File: src/rtl/dmem_arbiter_pkg.sv
// rtl/dmem_arbiter_pkg.sv - memlen encodings, arbiter states and command struct
package dmem_arbiter_pkg;

  // Loads and stores share funct3-style codes; mem_we tells them apart.
  localparam logic [2:0] MEMLEN_LB  = 3'b000;
  localparam logic [2:0] MEMLEN_LH  = 3'b001;
  localparam logic [2:0] MEMLEN_LW  = 3'b010;
  localparam logic [2:0] MEMLEN_LBU = 3'b100;
  localparam logic [2:0] MEMLEN_LHU = 3'b101;
  localparam logic [2:0] MEMLEN_SB  = 3'b000;
  localparam logic [2:0] MEMLEN_SH  = 3'b001;
  localparam logic [2:0] MEMLEN_SW  = 3'b010;

  typedef enum logic [1:0] {
    ST_IDLE,
    ST_CPU_LAST,
    ST_DBG_LAST,
    ST_DBG_LOCK
  } arb_state_e;

  typedef struct packed {
    logic        we;
    logic [2:0]  memlen;
    logic [31:0] addr;
    logic [31:0] wdata;
  } mem_cmd_t;

endpackage

File: src/rtl/dmem_rr_pick.sv
// rtl/dmem_rr_pick.sv - two-way round-robin pick between CPU and debug requests
module dmem_rr_pick (
  input  logic cpu_req,
  input  logic dbg_req,
  input  logic prefer_cpu,
  output logic pick_cpu,
  output logic pick_dbg
);

  always_comb begin
    pick_cpu = cpu_req && (!dbg_req || prefer_cpu);
    pick_dbg = dbg_req && !pick_cpu;
  end

endmodule

File: src/rtl/dmem_arbiter.sv
// rtl/dmem_arbiter.sv - CPU/debug data-memory arbiter with debug burst lock
// and CPU starvation guard; reads return registered data one cycle later.
module dmem_arbiter
  import dmem_arbiter_pkg::*;
#(
  parameter int ADDR_WIDTH   = 8,
  parameter int STARVE_LIMIT = 4
) (
  input  logic        clk,
  input  logic        rst,
  input  logic        cpu_req,
  input  logic        cpu_we,
  input  logic [2:0]  cpu_memlen,
  input  logic [31:0] cpu_addr,
  input  logic [31:0] cpu_wdata,
  output logic        cpu_ready,
  output logic        cpu_rvalid,
  output logic [31:0] cpu_rdata,
  input  logic        dbg_req,
  input  logic        dbg_we,
  input  logic [2:0]  dbg_memlen,
  input  logic [31:0] dbg_addr,
  input  logic [31:0] dbg_wdata,
  input  logic        dbg_lock,
  output logic        dbg_ready,
  output logic        dbg_rvalid,
  output logic [31:0] dbg_rdata,
  output logic        mem_we,
  output logic [2:0]  mem_memlen,
  output logic [31:0] mem_addr,
  output logic [31:0] mem_wdata,
  input  logic [31:0] mem_rdata
);

  localparam int STARVE_W = $clog2(STARVE_LIMIT + 1);
  localparam logic [STARVE_W-1:0] STARVE_MAX = STARVE_W'(STARVE_LIMIT);
  localparam logic [31:0] ADDR_MASK =
    (ADDR_WIDTH >= 32) ? 32'hFFFF_FFFF : 32'((64'd1 << ADDR_WIDTH) - 64'd1);

  arb_state_e          state_q, state_d;
  logic [STARVE_W-1:0] starve_q, starve_d;
  logic                cpu_rvalid_q, cpu_rvalid_d;
  logic                dbg_rvalid_q, dbg_rvalid_d;
  logic [31:0]         cpu_rdata_q, cpu_rdata_d;
  logic [31:0]         dbg_rdata_q, dbg_rdata_d;

  logic     cpu_elig, prefer_cpu, pick_cpu, pick_dbg;
  logic     starved, grant_cpu, grant_dbg;
  mem_cmd_t cmd;

  // A held lock hides the CPU from the round-robin; only starvation overrides it.
  always_comb begin
    cpu_elig   = cpu_req && !((state_q == ST_DBG_LOCK) && dbg_lock);
    prefer_cpu = (state_q == ST_DBG_LAST) || (state_q == ST_DBG_LOCK);
  end

  dmem_rr_pick u_rr_pick (
    .cpu_req    (cpu_elig),
    .dbg_req    (dbg_req),
    .prefer_cpu (prefer_cpu),
    .pick_cpu   (pick_cpu),
    .pick_dbg   (pick_dbg)
  );

  always_comb begin
    starved   = cpu_req && (starve_q >= STARVE_MAX);
    grant_cpu = rst && (starved || pick_cpu);
    grant_dbg = rst && !starved && pick_dbg;

    state_d = state_q;
    if (grant_dbg) begin
      state_d = dbg_lock ? ST_DBG_LOCK : ST_DBG_LAST;
    end else if (grant_cpu) begin
      state_d = ST_CPU_LAST;
    end else if ((state_q == ST_DBG_LOCK) && !dbg_lock) begin
      state_d = ST_DBG_LAST;
    end

    starve_d = starve_q;
    if (!cpu_req || grant_cpu) begin
      starve_d = '0;
    end else if (starve_q < STARVE_MAX) begin
      starve_d = starve_q + 1'b1;
    end

    cmd = '0;
    if (grant_cpu) begin
      cmd = '{we: cpu_we, memlen: cpu_memlen, addr: cpu_addr & ADDR_MASK, wdata: cpu_wdata};
    end else if (grant_dbg) begin
      cmd = '{we: dbg_we, memlen: dbg_memlen, addr: dbg_addr & ADDR_MASK, wdata: dbg_wdata};
    end

    cpu_rvalid_d = grant_cpu && !cpu_we;
    dbg_rvalid_d = grant_dbg && !dbg_we;
    cpu_rdata_d  = cpu_rvalid_d ? mem_rdata : cpu_rdata_q;
    dbg_rdata_d  = dbg_rvalid_d ? mem_rdata : dbg_rdata_q;
  end

  always_ff @(posedge clk or negedge rst) begin
    if (!rst) begin
      state_q      <= ST_IDLE;
      starve_q     <= '0;
      cpu_rvalid_q <= 1'b0;
      dbg_rvalid_q <= 1'b0;
      cpu_rdata_q  <= '0;
      dbg_rdata_q  <= '0;
    end else begin
      state_q      <= state_d;
      starve_q     <= starve_d;
      cpu_rvalid_q <= cpu_rvalid_d;
      dbg_rvalid_q <= dbg_rvalid_d;
      cpu_rdata_q  <= cpu_rdata_d;
      dbg_rdata_q  <= dbg_rdata_d;
    end
  end

  assign cpu_ready  = grant_cpu;
  assign dbg_ready  = grant_dbg;
  assign cpu_rvalid = cpu_rvalid_q;
  assign dbg_rvalid = dbg_rvalid_q;
  assign cpu_rdata  = cpu_rdata_q;
  assign dbg_rdata  = dbg_rdata_q;
  assign mem_we     = cmd.we;
  assign mem_memlen = cmd.memlen;
  assign mem_addr   = cmd.addr;
  assign mem_wdata  = cmd.wdata;

endmodule

File: config.mk
export PLATFORM = asap7
export DESIGN_NAME = dmem_arbiter
export DESIGN_NICKNAME = d
export VERILOG_FILES = /design/src/rtl/dmem_arbiter_pkg.sv /design/src/rtl/dmem_rr_pick.sv /design/src/rtl/dmem_arbiter.sv
export SDC_FILE = /design/constraint.sdc
export NUM_CORES = 1
export LEC_CHECK = 0
export BUFFER_PORTS_ARGS = -buffer_cell BUFx4_ASAP7_75t_R
export CORE_AREA = 1 1 13.1 13.3
export CORNER = BC
export DETAILED_ROUTE_END_ITERATION = 6
export DIE_AREA = 0 0 14.1 14.3
export PLACE_DENSITY = 0.82
export SLEW_MARGIN = 20
export SYNTH_ARGS = -nofsm -noshare
export SYNTH_HDL_FRONTEND = slang
export SYNTH_SLANG_ARGS = --single-unit
File: constraint.sdc
# times in ps, capacitances in fF
create_clock -name clk -period 230 [get_ports clk]
set_input_delay 23 -clock clk [delete_from_list [all_inputs] [get_ports clk]]
set_output_delay 23 -clock clk [all_outputs]
set_load 5 [all_outputs]
-- Yosys cells after proc, flatten, opt, wreduce, memory -nomap -nowiden
Index checks and enable logic that the tools add are counted.
- register bits: 71
- logic and storage cells: 44
- add/subtract/negate cells: 1
- $lt $le $gt $ge: 2
- equal/unequal tests: 2
- muxes and demuxes: 8
- reduce and logical (&&, ||, !) cells: 25
- operators by type and width (operator ; number):
    68-bit 2-to-1 mux ; 2
    1-bit logical AND ; 11
    1-bit zero test ; 8
    2-bit 2-to-1 mux ; 3
    3-bit 2-to-1 mux ; 2
    2-bit equality test (second input constant) ; 2
    1-bit logical OR ; 4
    3-bit by 1-bit adder with 3-bit output (second input constant) ; 1
    3-bit >= comparator (second input constant) ; 1
    3-bit < comparator (second input constant) ; 1
    3-bit nonzero test ; 1
    2-bit nonzero test ; 1
    1-bit 2-to-1 mux ; 1

-- Logic depth before layout (Yosys ltp)
Gate-level depths: netlist of run 1.
- depth in word-level cells: 10
- gate-level depth with buffers: 7
- mapped depth without buffers: 4

-- Modules after synthesis
From an unflattened synthesis of run 1, not the netlist that was laid out.
- cells, all modules: 493
- area total of the unflattened synthesis: 62.490 um^2
- modules (own cells, without submodules) (module ; times used ; cells an instance ; area each (um^2) ; sequential area each (um^2)):
    dmem_arbiter ; 1 ; 490 ; 62.213 ; 26.915
    dmem_rr_pick ; 1 ; 3 ; 0.277 ; 0.000

-- Worst setup path after synthesis of run 1
OpenSTA, ideal clock, no wires.
- path kind: flip-flop to output port
- from: register state_q[1]
- to: output mem_addr[5]
- arrival time: 180.5 ps
- data required time: 207.0 ps
- setup slack: 26.5 ps
- stages on the path, launching flop included: 7
- cell sequence: DFFASRHQNx1 > NAND3x2 > INVx3 > OR3x1 > BUFx3 > BUFx3 > AO21x1
- word-level cells in the longest chain between the ends: 10
- RTL lines (item ; RTL line ; source):
    start: declaration ; dmem_arbiter.sv:40 ; arb_state_e state_q, state_d;
    start signal: assignment ; dmem_arbiter.sv:108 ; state_q <= state_d;
    2-bit equality test ; dmem_arbiter.sv:53, dmem_arbiter.sv:54 ;
    1-bit logical AND ; dmem_arbiter.sv:53 ; cpu_elig = cpu_req && !((state_q == ST_DBG_LOCK) && dbg_lock);
    1-bit zero test ; dmem_arbiter.sv:53 ;
    1-bit logical AND ; dmem_arbiter.sv:53 ;
    1-bit logical AND (*) ; dmem_rr_pick.sv:11 ; pick_cpu = cpu_req && (!dbg_req || prefer_cpu);
    1-bit zero test ; dmem_rr_pick.sv:12 ; pick_dbg = dbg_req && !pick_cpu;
    1-bit logical AND ; dmem_rr_pick.sv:12 ;
    1-bit logical AND ; dmem_arbiter.sv:68 ; grant_dbg = rst && !starved && pick_dbg;
    68-bit 2-to-1 mux ; dmem_arbiter.sv:89 ; end else if (grant_dbg) begin
    68-bit 2-to-1 mux (*) ; dmem_arbiter.sv:87 ; if (grant_cpu) begin
    end: declaration ; dmem_arbiter.sv:30 ; output logic [31:0] mem_addr,
Every way passes the cells marked *; elsewhere a longest branch is shown, timed or not.

-- Worst setup path after layout of run 1
- from: register state_q[1]
- to: output mem_addr[7]
The elaborated chain is that of the path after synthesis.

==> insert_results.sql, run 1 <==
INSERT INTO impl_metrics (metric_group, metric, value, unit) VALUES
('status', 'result_of_the_run', 'complete, but fails checks', ''),
('status', 'violated_checks', 'negative setup slack', ''),
('cells_and_area', 'n_antenna_cell', '0', ''),
('clocking', 'clock_sinks', '71', ''),
('pwr', 'power', '2010', 'uW'),
('timing', 'skew', '2.46', 'ps'),
('yosys', 'yosys-top-cells-count', 'INVx1_ASAP7_75t_R (74), DFFASRHQNx1_ASAP7_75t_R (71), BUFx2_ASAP7_75t_R (69)', ''),
('pwr', 'p_int', '1220', 'uW'),
('timing', 'rsz_0062_raised_after_global_routing', 'yes', ''),
('routing', 'detailedRoute.firstPassIterationCount', '4', ''),
('global_routing', 'vias_in_the_first_global_route', '6147', ''),
('run', 'max_cap_viol_count', '0', ''),
('worst_setup_path', 'crit-reg2reg-launch', 'starve_q[2]', ''),
('worst_setup_path', 'worst-path-buf-inv', '3', ''),
('timing', 'finalSetupViolations', '46', ''),
('clocking', 'insertion_delay', '46', 'ps'),
('worst_setup_path', 'crit_path_start', 'state_q[1]', ''),
('timing', 'post-route-worst-setup-slack', '-33.2', 'ps'),
('place', 'numPortBuffers', '236', ''),
('routing', 'first_iter_violations', '161', ''),
('timing', 'slew_headroom', '0.605', ''),
('routing', 'wl_per_cell', '2.19', 'um'),
('cells_and_area', 'finish.instance_area', '97.7', 'sq um'),
('worst_setup_path', 'critPathCaptureType', 'output port', ''),
('cells_and_area', 'final_net_count', '1005', ''),
('timing', 'tightest_slew', '127', 'ps'),
('worst_setup_path', 'worstPathArrival', '240', 'ps'),
('clocking', 'cts_tree', 'built', ''),
('global_routing', 'globalRoute.totalOverflow', '0', ''),
('worst_setup_path', 'crit_type', 'register to output port', ''),
('worst_hold_path', 'hold_path_class', 'primary input to register', ''),
('yosys', 'netlist_top_cells_area', 'DFFASRHQNx1_ASAP7_75t_R (41%), AND5x1_ASAP7_75t_R (7.8%), BUFx2_ASAP7_75t_R (7.6%)', ''),
('routing', 'dr_total_vias', '6432', ''),
('yosys', 'synthesis.instances', '515', ''),
('pwr', 'power_leakage', '0.0522', 'uW'),
('place', 'placement_cell_area', '92.7', 'sq um'),
('yosys', 'yosys_register_bits', '71', ''),
('place', 'post_place_cells', '873', ''),
('yosys', 'synth_sequential_area_ratio', '0.407', ''),
('worst_setup_path', 'timing.critical_path.max_delay_family', 'buffers and inverters', ''),
('pwr', 'power.sequential.fraction', '0.314', ''),
('worst_setup_path', 'critical_path.max_stage_delay', '40', 'ps'),
('worst_hold_path', 'worstHoldStart', 'mem_rdata[10]', ''),
('floorplan', 'fp.dieArea', '202', 'sq um'),
('pwr', 'power.switching', '795', 'uW'),
('worst_setup_path', 'critical_path.cell_chain', 'BUFx3 -> NAND3x2 -> BUFx10 -> AND5x1 -> AO21x1 -> BUFx4', ''),
('pwr', 'share_comb_of_total_power', '0.537', ''),
('floorplan', 'die-width', '14.1', 'um'),
('worst_setup_path', 'library_cell_contributing_the_largest_single_delay_on_the_critical_path', 'DFFASRHQNx1_ASAP7_75t_R', ''),
('yosys', 'yosysMostFrequentCell', 'INVx1_ASAP7_75t_R', ''),
('clocking', 'ctsLongestPathBuffers', '2', ''),
('timing', 'timing_hold_violations_final', '0', ''),
('worst_setup_path', 'worst_ep_required_time', '207', 'ps'),
('clocking', 'register_clock_pin_slew_on_the_reported_worst_setup_and_hold_paths', '16', 'ps'),
('floorplan', 'ioPinCount', '309', ''),
('yosys', 'yosys.area.top_type_share', '0.407', ''),
('yosys', 'mappedNetlistArea', '66.1', 'sq um'),
('pwr', 'vdd_drop_max', '4.75', 'mV'),
('place', 'dpl.hpwl', '1490', 'um'),
('clocking', 'cts_buffers', '9', ''),
('timing', 'post-route-min-period', '263', 'ps'),
('yosys', 'synth_area_leader_cell', 'DFFASRHQNx1_ASAP7_75t_R', ''),
('clocking', 'ctsHtreeMaxLevel', '3', ''),
('pwr', 'power_switching_share', '0.395', ''),
('routing', 'number_of_vias_per_cell', '6.95', ''),
('yosys', 'dominantRegCellSynth', 'DFFASRHQNx1_ASAP7_75t_R', ''),
('global_routing', 'wire_length_of_the_first_global_routing_pass', '3170', 'um'),
('cells_and_area', 'final_cell_count_no_fill', '925', ''),
('pwr', 'power-per-cell-area', '20600', 'nW/um^2'),
('global_routing', 'grt_max_degree', '53', ''),
('routing', 'drt_wl_total', '2030', 'um');
[worst register-to-register path, delay by kind of cell, from the launching register on]
| kind | cells | stage delay, ps |
|---|---|---|
| buffers and inverters | 4 | 79 |
| DFF | 1 | 43 |
| AOI/OAI and AO/OA | 1 | 17 |
| and+or+nand+nor | 2 | 63 |
[worst paths after layout]
path | cells after the start | endpoint | slack [ps]
max in group asynchronous | 4 | dbg_rdata[28] | 151
worst min-delay path | 3 | cpu_rdata[10] | 5
min in group asynchronous | 3 | state_q[0] | 12
worst max-delay path | 6 | mem_addr[7] | -33
worst max register to register | 7 | cpu_rdata[1] | 23
worst min register to register | 2 | cpu_rdata[31] | 49
[flip-flops by register name, summed over array words and instances (netlist names)]
name and flops:
state_q 2, starve_q 3, dbg_rvalid 1, cpu_rvalid 1, cpu_rdata 32, dbg_rdata 32
[what timing repair did]
| item | in CTS | in global routing |
|---|---|---|
| hold endpoints to repair | 35 | 0 |
| resized for setup | 7 | 9 |
| hold buffers | 33 | 0 |
| cloned | 2 | 0 |
| endpoints found under the setup margin | 46 | 46 |
| pin swaps | 0 | 1 |
| setup buffers | 3 | 0 |
[metal layers]
metal  track usage  part of all wire  wire (um)  vias to the layer above
M1               -                 -          -                     2338
M2           0.249              0.31        618                     3353
M3           0.230              0.46        942                      632
M4          0.0887              0.19        386                      109
M5          0.0319             0.038         78                        0
M6               0                 0          0                        0
M7               0                 0          0                        -
[cell families (layout without fill, tap and decap cells)]
kind of cell	after synthesis	in the layout	synth area share
and+or+nand+nor	165	165	0.249
AOI/OAI and AO/OA	118	118	0.190
buffers and inverters	157	384	0.147
other	2	95	0.00132
DFF	71	71	0.407
xor gates and xnor gates	2	2	0.00485
[cell type report]
| type | instances | area (sq um) |
|---|---|---|
| clock buffer | 11 | 1.27 |
| clock inverter | 3 | 0.233 |
| fill | 771 | 48.6 |
| inverter | 76 | 3.40 |
| multi-input combinational | 285 | 29.6 |
| sequential | 71 | 26.9 |
| tap | 90 | 2.62 |
| tie | 95 | 4.16 |
| timing repair buffer | 294 | 29.5 |
[stage by stage]
step / util / worst slack [ps] / hold slack, ps
final: 0.668 / -33.2 / 4.83
after global routing: 0.668 / -38.9 / 3.02
after CTS: 0.665 / -28.1 / 4.22
after detailed placement: 0.634 / 10.7 / 35.0
after global placement: 0.634 / 11.9 / 34.6
after floorplan: - / 26.5 / 6.10
[power by group through the flow]
stage / clock, uW / sequential (uW) / combinational, uW
floorplan: 0 / 637 / 667
global placement: 0 / 644 / 1040
detailed placement: 0 / 646 / 1040
CTS: 301 / 632 / 1070
global route: 315 / 638 / 1120
finish: 300 / 632 / 1080
[cells in the final DEF, fill, tap and decap left out, types with 31 or more instances in the layout]
cell type / Yosys / layout
AND4x1_ASAP7_75t_R: 34 / 33
AO22x1_ASAP7_75t_R: 31 / 31
NOR2x1_ASAP7_75t_R: 33 / 33
INVx1_ASAP7_75t_R: 74 / 74
AND3x1_ASAP7_75t_R: 46 / 45
TIEHIx1_ASAP7_75t_R: 1 / 71
AO21x1_ASAP7_75t_R: 48 / 48
DFFASRHQNx1_ASAP7_75t_R: 71 / 71
BUFx2_ASAP7_75t_R: 69 / 33
AND5x1_ASAP7_75t_R: 44 / 43
BUFx4_ASAP7_75t_R: 0 / 244
Power figures use the tool's default switching activity.
==> run 2: changes to the inputs <==
--- a/config.mk
+++ b/config.mk
@@ -5,12 +5,13 @@
 export SDC_FILE = /design/constraint.sdc
 export NUM_CORES = 1
 export LEC_CHECK = 0
+export ABC_AREA = 1
 export BUFFER_PORTS_ARGS = -buffer_cell BUFx4_ASAP7_75t_R
-export CORE_AREA = 1 1 13.1 13.3
+export CORE_AREA = 1 1 13.6 13.8
 export CORNER = BC
 export DETAILED_ROUTE_END_ITERATION = 6
-export DIE_AREA = 0 0 14.1 14.3
-export PLACE_DENSITY = 0.82
+export DIE_AREA = 0 0 14.6 14.8
+export PLACE_DENSITY = 0.81
 export SLEW_MARGIN = 20
 export SYNTH_ARGS = -nofsm -noshare
 export SYNTH_HDL_FRONTEND = slang
==> insert_results.sql, run 2 <==
INSERT INTO impl_metrics (metric_group, metric, value, unit) VALUES
('worst_setup_path', 'timing.critical_path.max_delay_family', 'buffers and inverters', ''),
('timing', 'skew', '2.40', 'ps'),
('cells_and_area', 'n_antenna_cell', '0', ''),
('status', 'result_of_the_run', 'complete, but fails checks', ''),
('cells_and_area', 'final_net_count', '1096', ''),
('run', 'max_cap_viol_count', '0', ''),
('global_routing', 'wire_length_of_the_first_global_routing_pass', '2990', 'um'),
('yosys', 'synthesized_area_per_cell', '0.130', 'sq um'),
('worst_setup_path', 'library_cell_contributing_the_largest_single_delay_on_the_critical_path', 'DFFASRHQNx1_ASAP7_75t_R', ''),
('yosys', 'synthArstFlopShare', '1.00', ''),
('floorplan', 'fp.dieArea', '216', 'sq um'),
('yosys', 'mappedNetlistArea', '72.4', 'sq um'),
('timing', 'post-route-worst-setup-slack', '-21.1', 'ps'),
('yosys', 'yosys-top-cells-count', 'INVx1_ASAP7_75t_R (160), DFFASRHQNx1_ASAP7_75t_R (71), OAI21x1_ASAP7_75t_R (70)', ''),
('pwr', 'power_switching_share', '0.436', ''),
('floorplan', 'die-width', '14.6', 'um'),
('cells_and_area', 'syn_to_final_growth', '52.3', '%'),
('yosys', 'netlist_top_cells_area', 'DFFASRHQNx1_ASAP7_75t_R (37%), NAND3x1_ASAP7_75t_R (14%), OAI21x1_ASAP7_75t_R (11%)', ''),
('pwr', 'p_int', '1330', 'uW'),
('yosys', 'synthesis.instances', '557', ''),
('timing', 'layout_worst_path_cycle_share', '1.09', ''),
('timing', 'timing_hold_violations_final', '0', ''),
('clocking', 'ctsLongestPathBuffers', '2', ''),
('clocking', 'register_clock_pin_slew_on_the_reported_worst_setup_and_hold_paths', '17', 'ps'),
('pwr', 'power-per-cell-area', '21300', 'nW/um^2'),
('routing', 'wl_per_cell', '1.97', 'um'),
('timing', 'max_freq', '3980', 'MHz'),
('clocking', 'ctsHtreeMaxLevel', '3', ''),
('routing', 'dr_total_vias', '6192', ''),
('routing', 'm4WireLength', '240', 'um'),
('worst_setup_path', 'crit_type', 'register to output port', ''),
('timing', 'totalNegativeSetupSlack', '-680', 'ps'),
('worst_hold_path', 'hold_path_class', 'primary input to asynchronous set/reset pin', ''),
('clocking', 'clk_root_buffer_cell', 'BUFx4_ASAP7_75t_R', ''),
('worst_setup_path', 'critPathCaptureType', 'output port', ''),
('place', 'numPortBuffers', '236', ''),
('place', 'dpl.hpwl', '1470', 'um'),
('floorplan', 'ioPinCount', '309', ''),
('timing', 'tightest_slew', '120', 'ps'),
('yosys', 'synth_area_leader_cell', 'DFFASRHQNx1_ASAP7_75t_R', ''),
('clocking', 'clock_sinks', '71', ''),
('clocking', 'cts_buffers', '9', ''),
('routing', 'wl_m2', '664', 'um'),
('cells_and_area', 'mostFrequentLayoutCell', 'BUFx4_ASAP7_75t_R', ''),
('floorplan', 'coreArea', '159', 'sq um'),
('floorplan', 'starting_utilization_of_the_core_area', '0.455', ''),
('timing', 'finalSetupViolations', '44', ''),
('routing', 'first_iter_violations', '69', ''),
('worst_setup_path', 'cp_max_fo', '8', ''),
('pwr', 'power.sequential.fraction', '0.278', ''),
('worst_setup_path', 'critical_path.cell_chain', 'BUFx3 -> INVx3 -> OAI21x1 -> OAI21x1 -> NAND2x2 -> BUFx6f -> BUFx12f -> OAI22x1 -> BUFx6f', ''),
('yosys', 'netlist-cell-type-count', '22', ''),
('pwr', 'power', '2350', 'uW'),
('timing', 'post-route-min-period', '251', 'ps'),
('yosys', 'yosysMostFrequentCell', 'INVx1_ASAP7_75t_R', ''),
('pwr', 'power.switching', '1030', 'uW'),
('timing', 'slew_viol_final', '0', ''),
('place', 'gpl.final_weighted_congestion', '0.578', ''),
('worst_setup_path', 'startpoint_type', 'register', ''),
('status', 'violated_checks', 'negative setup slack', ''),
('global_routing', 'vias_in_the_first_global_route', '5930', ''),
('worst_setup_path', 'worst-path-buf-inv', '5', ''),
('clocking', 'cts_tree', 'built', ''),
('routing', 'detailedRoute.firstPassIterationCount', '4', ''),
('yosys', 'synth_warnings', '1', ''),
('pwr', 'share_comb_of_total_power', '0.595', ''),
('yosys', 'yosys.area.top_type_share', '0.372', ''),
('clocking', 'insertion_delay', '47', 'ps'),
('yosys', 'yosys_register_bits', '71', ''),
('timing', 'slew_headroom', '0.625', ''),
('cells_and_area', 'drive_above_1_share', '0.374', ''),
('timing', 'rsz_0062_raised_after_global_routing', 'yes', ''),
('routing', 'drt_wl_total', '2010', 'um'),
('routing', 'm3_length', '897', 'um'),
('global_routing', 'global_route.usage.total', '0.111', ''),
('worst_setup_path', 'worst_ep_required_time', '207', 'ps'),
('routing', 'number_of_vias_per_cell', '6.06', ''),
('floorplan', 'core.rowCount', '47', ''),
('worst_setup_path', 'critical_path.max_stage_delay', '45', 'ps'),
('global_routing', 'globalRoute.totalOverflow', '0', ''),
('cells_and_area', 'commonest_cells_after_routing_fill_and_taps_aside', 'BUFx4_ASAP7_75t_R (202), INVx1_ASAP7_75t_R (160), DFFASRHQNx1_ASAP7_75t_R (71), TIEHIx1_ASAP7_75t_R (71), OAI21x1_ASAP7_75t_R (70)', ''),
('pwr', 'share_of_total_power_in_the_clock_network', '0.127', ''),
('pwr', 'vdd_drop_max', '5.23', 'mV'),
('pwr', 'power_leakage', '0.0610', 'uW'),
('yosys', 'synth_sequential_area_ratio', '0.372', ''),
('yosys', 'dominantRegCellSynth', 'DFFASRHQNx1_ASAP7_75t_R', ''),
('floorplan', 'die_height', '14.8', 'um'),
('routing', 'drt.antenna.violating_nets', '0', ''),
('routing', 'detail_route.drc_violations', '0', ''),
('global_routing', 'grt_max_degree', '36', ''),
('worst_setup_path', 'worstPathArrival', '228', 'ps');
[run 2: cell count changes after synthesis, moves of 34 or more]
cell                 delta
OAI21x1_ASAP7_75t_R    +68
NAND2x1_ASAP7_75t_R    +65
OAI22x1_ASAP7_75t_R    +44
INVx1_ASAP7_75t_R      +86
NAND3x1_ASAP7_75t_R    +64
AND3x1_ASAP7_75t_R     -46
AND4x1_ASAP7_75t_R     -34
AND5x1_ASAP7_75t_R     -44
AO21x1_ASAP7_75t_R     -48
[run 2: layout make-up]
cell class                 count  area, sq um
timing repair buffer         322         35.1
sequential                    71         26.9
multi-input combinational    262         32.6
tap                           94         2.74
fill                         803         48.8
clock buffer                  10         1.09
inverter                     162         7.13
tie                           95         4.16
clock inverter                 5        0.408
[run 2: worst paths after layout]
path                               start            end  slack, ps  depth (start not counted)
max in group asynchronous            rst     dbg_rvalid        188                          3
setup / recovery              state_q[1]   mem_wdata[1]        -21                          9
hold reg to reg             dbg_rdata[6]   dbg_rdata[6]         45                          3
min in group clk           mem_rdata[22]  cpu_rdata[22]          9                          4
setup reg to reg              state_q[1]   cpu_rdata[1]          9                         10
hold / removal                       rst    starve_q[0]          3                          3
[run 2: cell families (layout without fill, tap and decap cells)]
logic type	Yosys count	after routing	synth area share
DFF	71	71	0.372
other	2	95	0.00121
AOI/OAI and AO/OA	120	120	0.211
and+or+nand+nor	141	141	0.238
xor gates and xnor gates	1	1	0.00222
buffers and inverters	222	499	0.176
[run 2: timing repair]
item,in CTS,in global routing
resized for setup,111,11
gates cloned,7,1
setup buffers,14,7
hold endpoints to repair,72,0
endpoints found under the setup margin,46,69
pin swaps,23,22
hold buffers,36,0
[run 2: stage by stage]
stage	cell area (sq um)	utilization	hold WS [ps]	cells	setup slack, ps
floorplan	76.4	-	6.10	650	34.4
global placement	100	0.629	33.1	942	18.8
detailed placement	100	0.629	33.1	942	18.0
CTS	109	0.687	2.65	1014	-18.9
global route	110	0.693	2.60	1021	-30.5
finish	110	0.693	3.49	1021	-21.1
[run 2: power groups by stage]
stage | Sequential [uW] | Combinational (uW) | Clock (uW)
floorplan | 663 | 862 | 0
global placement | 666 | 1290 | 0
detailed placement | 669 | 1300 | 0
CTS | 654 | 1390 | 304
global route | 659 | 1450 | 318
finish | 653 | 1400 | 299
[run 2: worst register-to-register path: cells and delay by family, from the launching register on]
kind / cells / stage delay [ps]
flops: 1 / 45
buf+inv: 5 / 94
simple gates: 2 / 36
compound gates: 3 / 32
[run 2: per-layer routing]
layer / track usage / vias up / part of all wire
M6: 0 / 0 / 0
M4: 0.0402 / 200 / 0.12
M5: 0.0620 / 0 / 0.10
M7: 0 / - / 0
M2: 0.237 / 3165 / 0.33
M1: - / 2315 / -
M3: 0.208 / 512 / 0.45
==> run 3: changes to the inputs <==
--- a/config.mk
+++ b/config.mk
@@ -7,11 +7,12 @@
 export LEC_CHECK = 0
 export ABC_AREA = 1
 export BUFFER_PORTS_ARGS = -buffer_cell BUFx4_ASAP7_75t_R
-export CORE_AREA = 1 1 13.6 13.8
+export CORE_AREA = 1 1 12.5 14.9
 export CORNER = BC
 export DETAILED_ROUTE_END_ITERATION = 6
-export DIE_AREA = 0 0 14.6 14.8
+export DIE_AREA = 0 0 13.5 15.9
 export PLACE_DENSITY = 0.81
+export SETUP_SLACK_MARGIN = 40.0
 export SLEW_MARGIN = 20
 export SYNTH_ARGS = -nofsm -noshare
 export SYNTH_HDL_FRONTEND = slang
==> constraint.sdc (replaced) <==
# times in ps, capacitances in fF
create_clock -name clk -period 250 [get_ports clk]
set_input_delay 25 -clock clk [delete_from_list [all_inputs] [get_ports clk]]
set_output_delay 25 -clock clk [all_outputs]
set_load 5 [all_outputs]
==> insert_results.sql, run 3 (same netlist as run 2, synthesis figures left out) <==
INSERT INTO impl_metrics (metric_group, metric, value, unit) VALUES
('clocking', 'insertion_delay', '46', 'ps'),
('global_routing', 'wire_length_of_the_first_global_routing_pass', '3030', 'um'),
('global_routing', 'vias_in_the_first_global_route', '5799', ''),
('worst_setup_path', 'cp_max_fo', '7', ''),
('status', 'result_of_the_run', 'complete, but fails checks', ''),
('routing', 'm4WireLength', '293', 'um'),
('timing', 'skew', '2.48', 'ps'),
('routing', 'detail_route.drc_violations', '0', ''),
('clocking', 'cts_buffers', '9', ''),
('worst_setup_path', 'worst_r2r_path_depth', '9', ''),
('timing', 'timing.hold.ws', '4.86', 'ps'),
('worst_hold_path', 'min_path_cells', '3', ''),
('routing', 'first_iter_violations', '125', ''),
('worst_setup_path', 'critPathCaptureType', 'output port', ''),
('clocking', 'clock_sinks', '71', ''),
('global_routing', 'global_route.usage.total', '0.112', ''),
('timing', 'post-route-worst-setup-slack', '-0.900', 'ps'),
('floorplan', 'die-width', '13.5', 'um'),
('cells_and_area', 'fillerInstances', '759', ''),
('cells_and_area', 'syn_to_final_growth', '54.1', '%'),
('timing', 'slew_viol_final', '0', ''),
('status', 'violated_checks', 'negative setup slack', ''),
('pwr', 'power-per-cell-area', '19800', 'nW/um^2'),
('timing', 'totalNegativeSetupSlack', '-3.32', 'ps'),
('floorplan', 'core.rowCount', '51', ''),
('run', 'max_cap_viol_count', '0', ''),
('cells_and_area', 'n_antenna_cell', '0', ''),
('worst_setup_path', 'library_cell_contributing_the_largest_single_delay_on_the_critical_path', 'DFFASRHQNx1_ASAP7_75t_R', ''),
('routing', 'drt_wl_total', '2050', 'um'),
('worst_setup_path', 'worst_ep_required_time', '225', 'ps'),
('pwr', 'power_leakage', '0.0627', 'uW'),
('pwr', 'power', '2210', 'uW'),
('cells_and_area', 'final_cell_count_no_fill', '1032', ''),
('routing', 'm3_length', '976', 'um'),
('cells_and_area', 'area_used_by_multi_input_combinational_logic', '32.6', 'sq um'),
('routing', 'wl_per_cell', '1.98', 'um'),
('timing', 'finalSetupViolations', '8', ''),
('floorplan', 'fp.dieArea', '215', 'sq um'),
('place', 'dpl.hpwl', '1510', 'um'),
('timing', 'tightest_slew', '129', 'ps'),
('place', 'post_place_cells', '952', ''),
('worst_setup_path', 'critical_path.max_stage_delay', '53', 'ps'),
('global_routing', 'globalRoute.totalOverflow', '0', ''),
('floorplan', 'ioPinCount', '309', ''),
('cells_and_area', 'drive_above_1_share', '0.376', ''),
('routing', 'drt.antenna.violating_nets', '0', ''),
('cells_and_area', 'final_net_count', '1099', ''),
('worst_setup_path', 'worstReg2RegEnd', 'cpu_rdata[14]', ''),
('timing', 'slew_headroom', '0.597', ''),
('cells_and_area', 'finish.instance_area', '111', 'sq um'),
('place', 'placement_cell_area', '101', 'sq um'),
('worst_setup_path', 'worst_setup_path_endpoint', 'mem_wdata[13]', ''),
('worst_setup_path', 'critical_path.cell_chain', 'BUFx3 -> AOI21x1 -> AOI21x1 -> NAND2x2 -> BUFx6f -> BUFx12f -> OAI22x1 -> BUFx6f', ''),
('cells_and_area', 'register_area', '26.9', 'sq um'),
('worst_setup_path', 'r2r_setup_slk', '43', 'ps'),
('clocking', 'register_clock_pin_slew_on_the_reported_worst_setup_and_hold_paths', '17', 'ps'),
('clocking', 'clk_root_buffer_cell', 'BUFx4_ASAP7_75t_R', ''),
('routing', 'dr_total_vias', '6148', ''),
('pwr', 'vdd_drop_max', '5.59', 'mV'),
('worst_setup_path', 'crit-reg2reg-launch', 'state_q[1]', ''),
('timing', 'max_freq', '3990', 'MHz'),
('timing', 'timing_hold_violations_final', '0', ''),
('floorplan', 'starting_utilization_of_the_core_area', '0.459', ''),
('place', 'numPortBuffers', '236', ''),
('cells_and_area', 'mostFrequentLayoutCell', 'BUFx4_ASAP7_75t_R', ''),
('floorplan', 'coreArea', '158', 'sq um'),
('worst_setup_path', 'crit_type', 'register to output port', ''),
('routing', 'wl_m2', '687', 'um'),
('timing', 'post-route-min-period', '251', 'ps'),
('clocking', 'ctsLongestPathBuffers', '2', ''),
('timing', 'rsz_0062_raised_after_global_routing', 'yes', ''),
('worst_setup_path', 'worstPathArrival', '226', 'ps'),
('clocking', 'cts_tree', 'built', ''),
('worst_hold_path', 'hold_path_class', 'primary input to register', ''),
('clocking', 'ctsHtreeMaxLevel', '3', ''),
('worst_setup_path', 'startpoint_type', 'register', ''),
('global_routing', 'grt_max_degree', '55', ''),
('cells_and_area', 'commonest_cells_after_routing_fill_and_taps_aside', 'BUFx4_ASAP7_75t_R (199), INVx1_ASAP7_75t_R (160), DFFASRHQNx1_ASAP7_75t_R (71), TIEHIx1_ASAP7_75t_R (71), OAI21x1_ASAP7_75t_R (70)', ''),
('worst_setup_path', 'crit_path_start', 'state_q[1]', ''),
('routing', 'detailedRoute.firstPassIterationCount', '4', ''),
('timing', 'layout_worst_path_cycle_share', '1.00', ''),
('routing', 'number_of_vias_per_cell', '5.96', ''),
('floorplan', 'die_height', '15.9', 'um'),
('place', 'gpl.final_weighted_congestion', '0.588', '');
[run 3: cell count changes in the layout (fill, tap and decap cells not counted), sizes merged]
cell | previous run | this run
INV | 167 | 164
BUF | 332 | 338
[run 3: worst max-delay path, delay by kind of cell, from the launching register on]
family                 cells  cell delay (ps)
AOI/OAI and AO/OA          3               37
buffers and inverters      4               68
DFF                        1               53
and+or+nand+nor            1               17
[run 3: how the worst min path moves through the flow]
stage            startpoint      endpoint  slack [ps]
2_1_floorplan           rst  cpu_rdata[0]           8
3_3_place_gp            rst    state_q[0]          35
3_5_place_dp            rst    state_q[0]          35
4_1_cts        mem_rdata[5]  cpu_rdata[5]           1
5_1_grt             cpu_req   starve_q[2]           2
6_report            cpu_req   starve_q[2]           5
[run 3: timing repair]
action	4_1_cts	5_1_grt
hold endpoints to repair	72	2
gates resized for setup	104	30
hold buffers	33	2
setup buffers	13	9
cloned	5	3
pin swaps	6	39
endpoints found under the setup margin	46	106
[run 3: cell type report]
class | count | share of cell area
multi-input combinational | 262 | 0.293
timing repair buffer | 325 | 0.322
clock inverter | 2 | 0.00144
tie | 95 | 0.0373
inverter | 162 | 0.0639
sequential | 71 | 0.241
tap | 102 | 0.0267
clock buffer | 13 | 0.0141
[run 3: stage by stage]
| stage | setup WS [ps] | utilization |
|---|---|---|
| finish | -0.900 | 0.707 |
| global route | -9.36 | 0.707 |
| CTS | -0.143 | 0.692 |
| detailed placement | 33.2 | 0.638 |
| global placement | 34.0 | 0.638 |
| floorplan | 52.4 | - |
[run 3: where the power goes]
part | total [uW] | leakage (uW) | internal [uW] | switching (uW)
combinational | 1300 | 0.0533 | 552 | 745
sequential | 603 | 0.00802 | 558 | 44.6
clock | 310 | 0.00138 | 158 | 152
[run 3: per-layer routing]
metal | GRT usage | part of all wire | up-vias
M7 | 0 | 0 | -
M6 | 0 | 0 | 0
M5 | 0.0334 | 0.043 | 0
M4 | 0.0539 | 0.14 | 90
M3 | 0.226 | 0.48 | 471
M1 | - | - | 2321
M2 | 0.238 | 0.34 | 3266
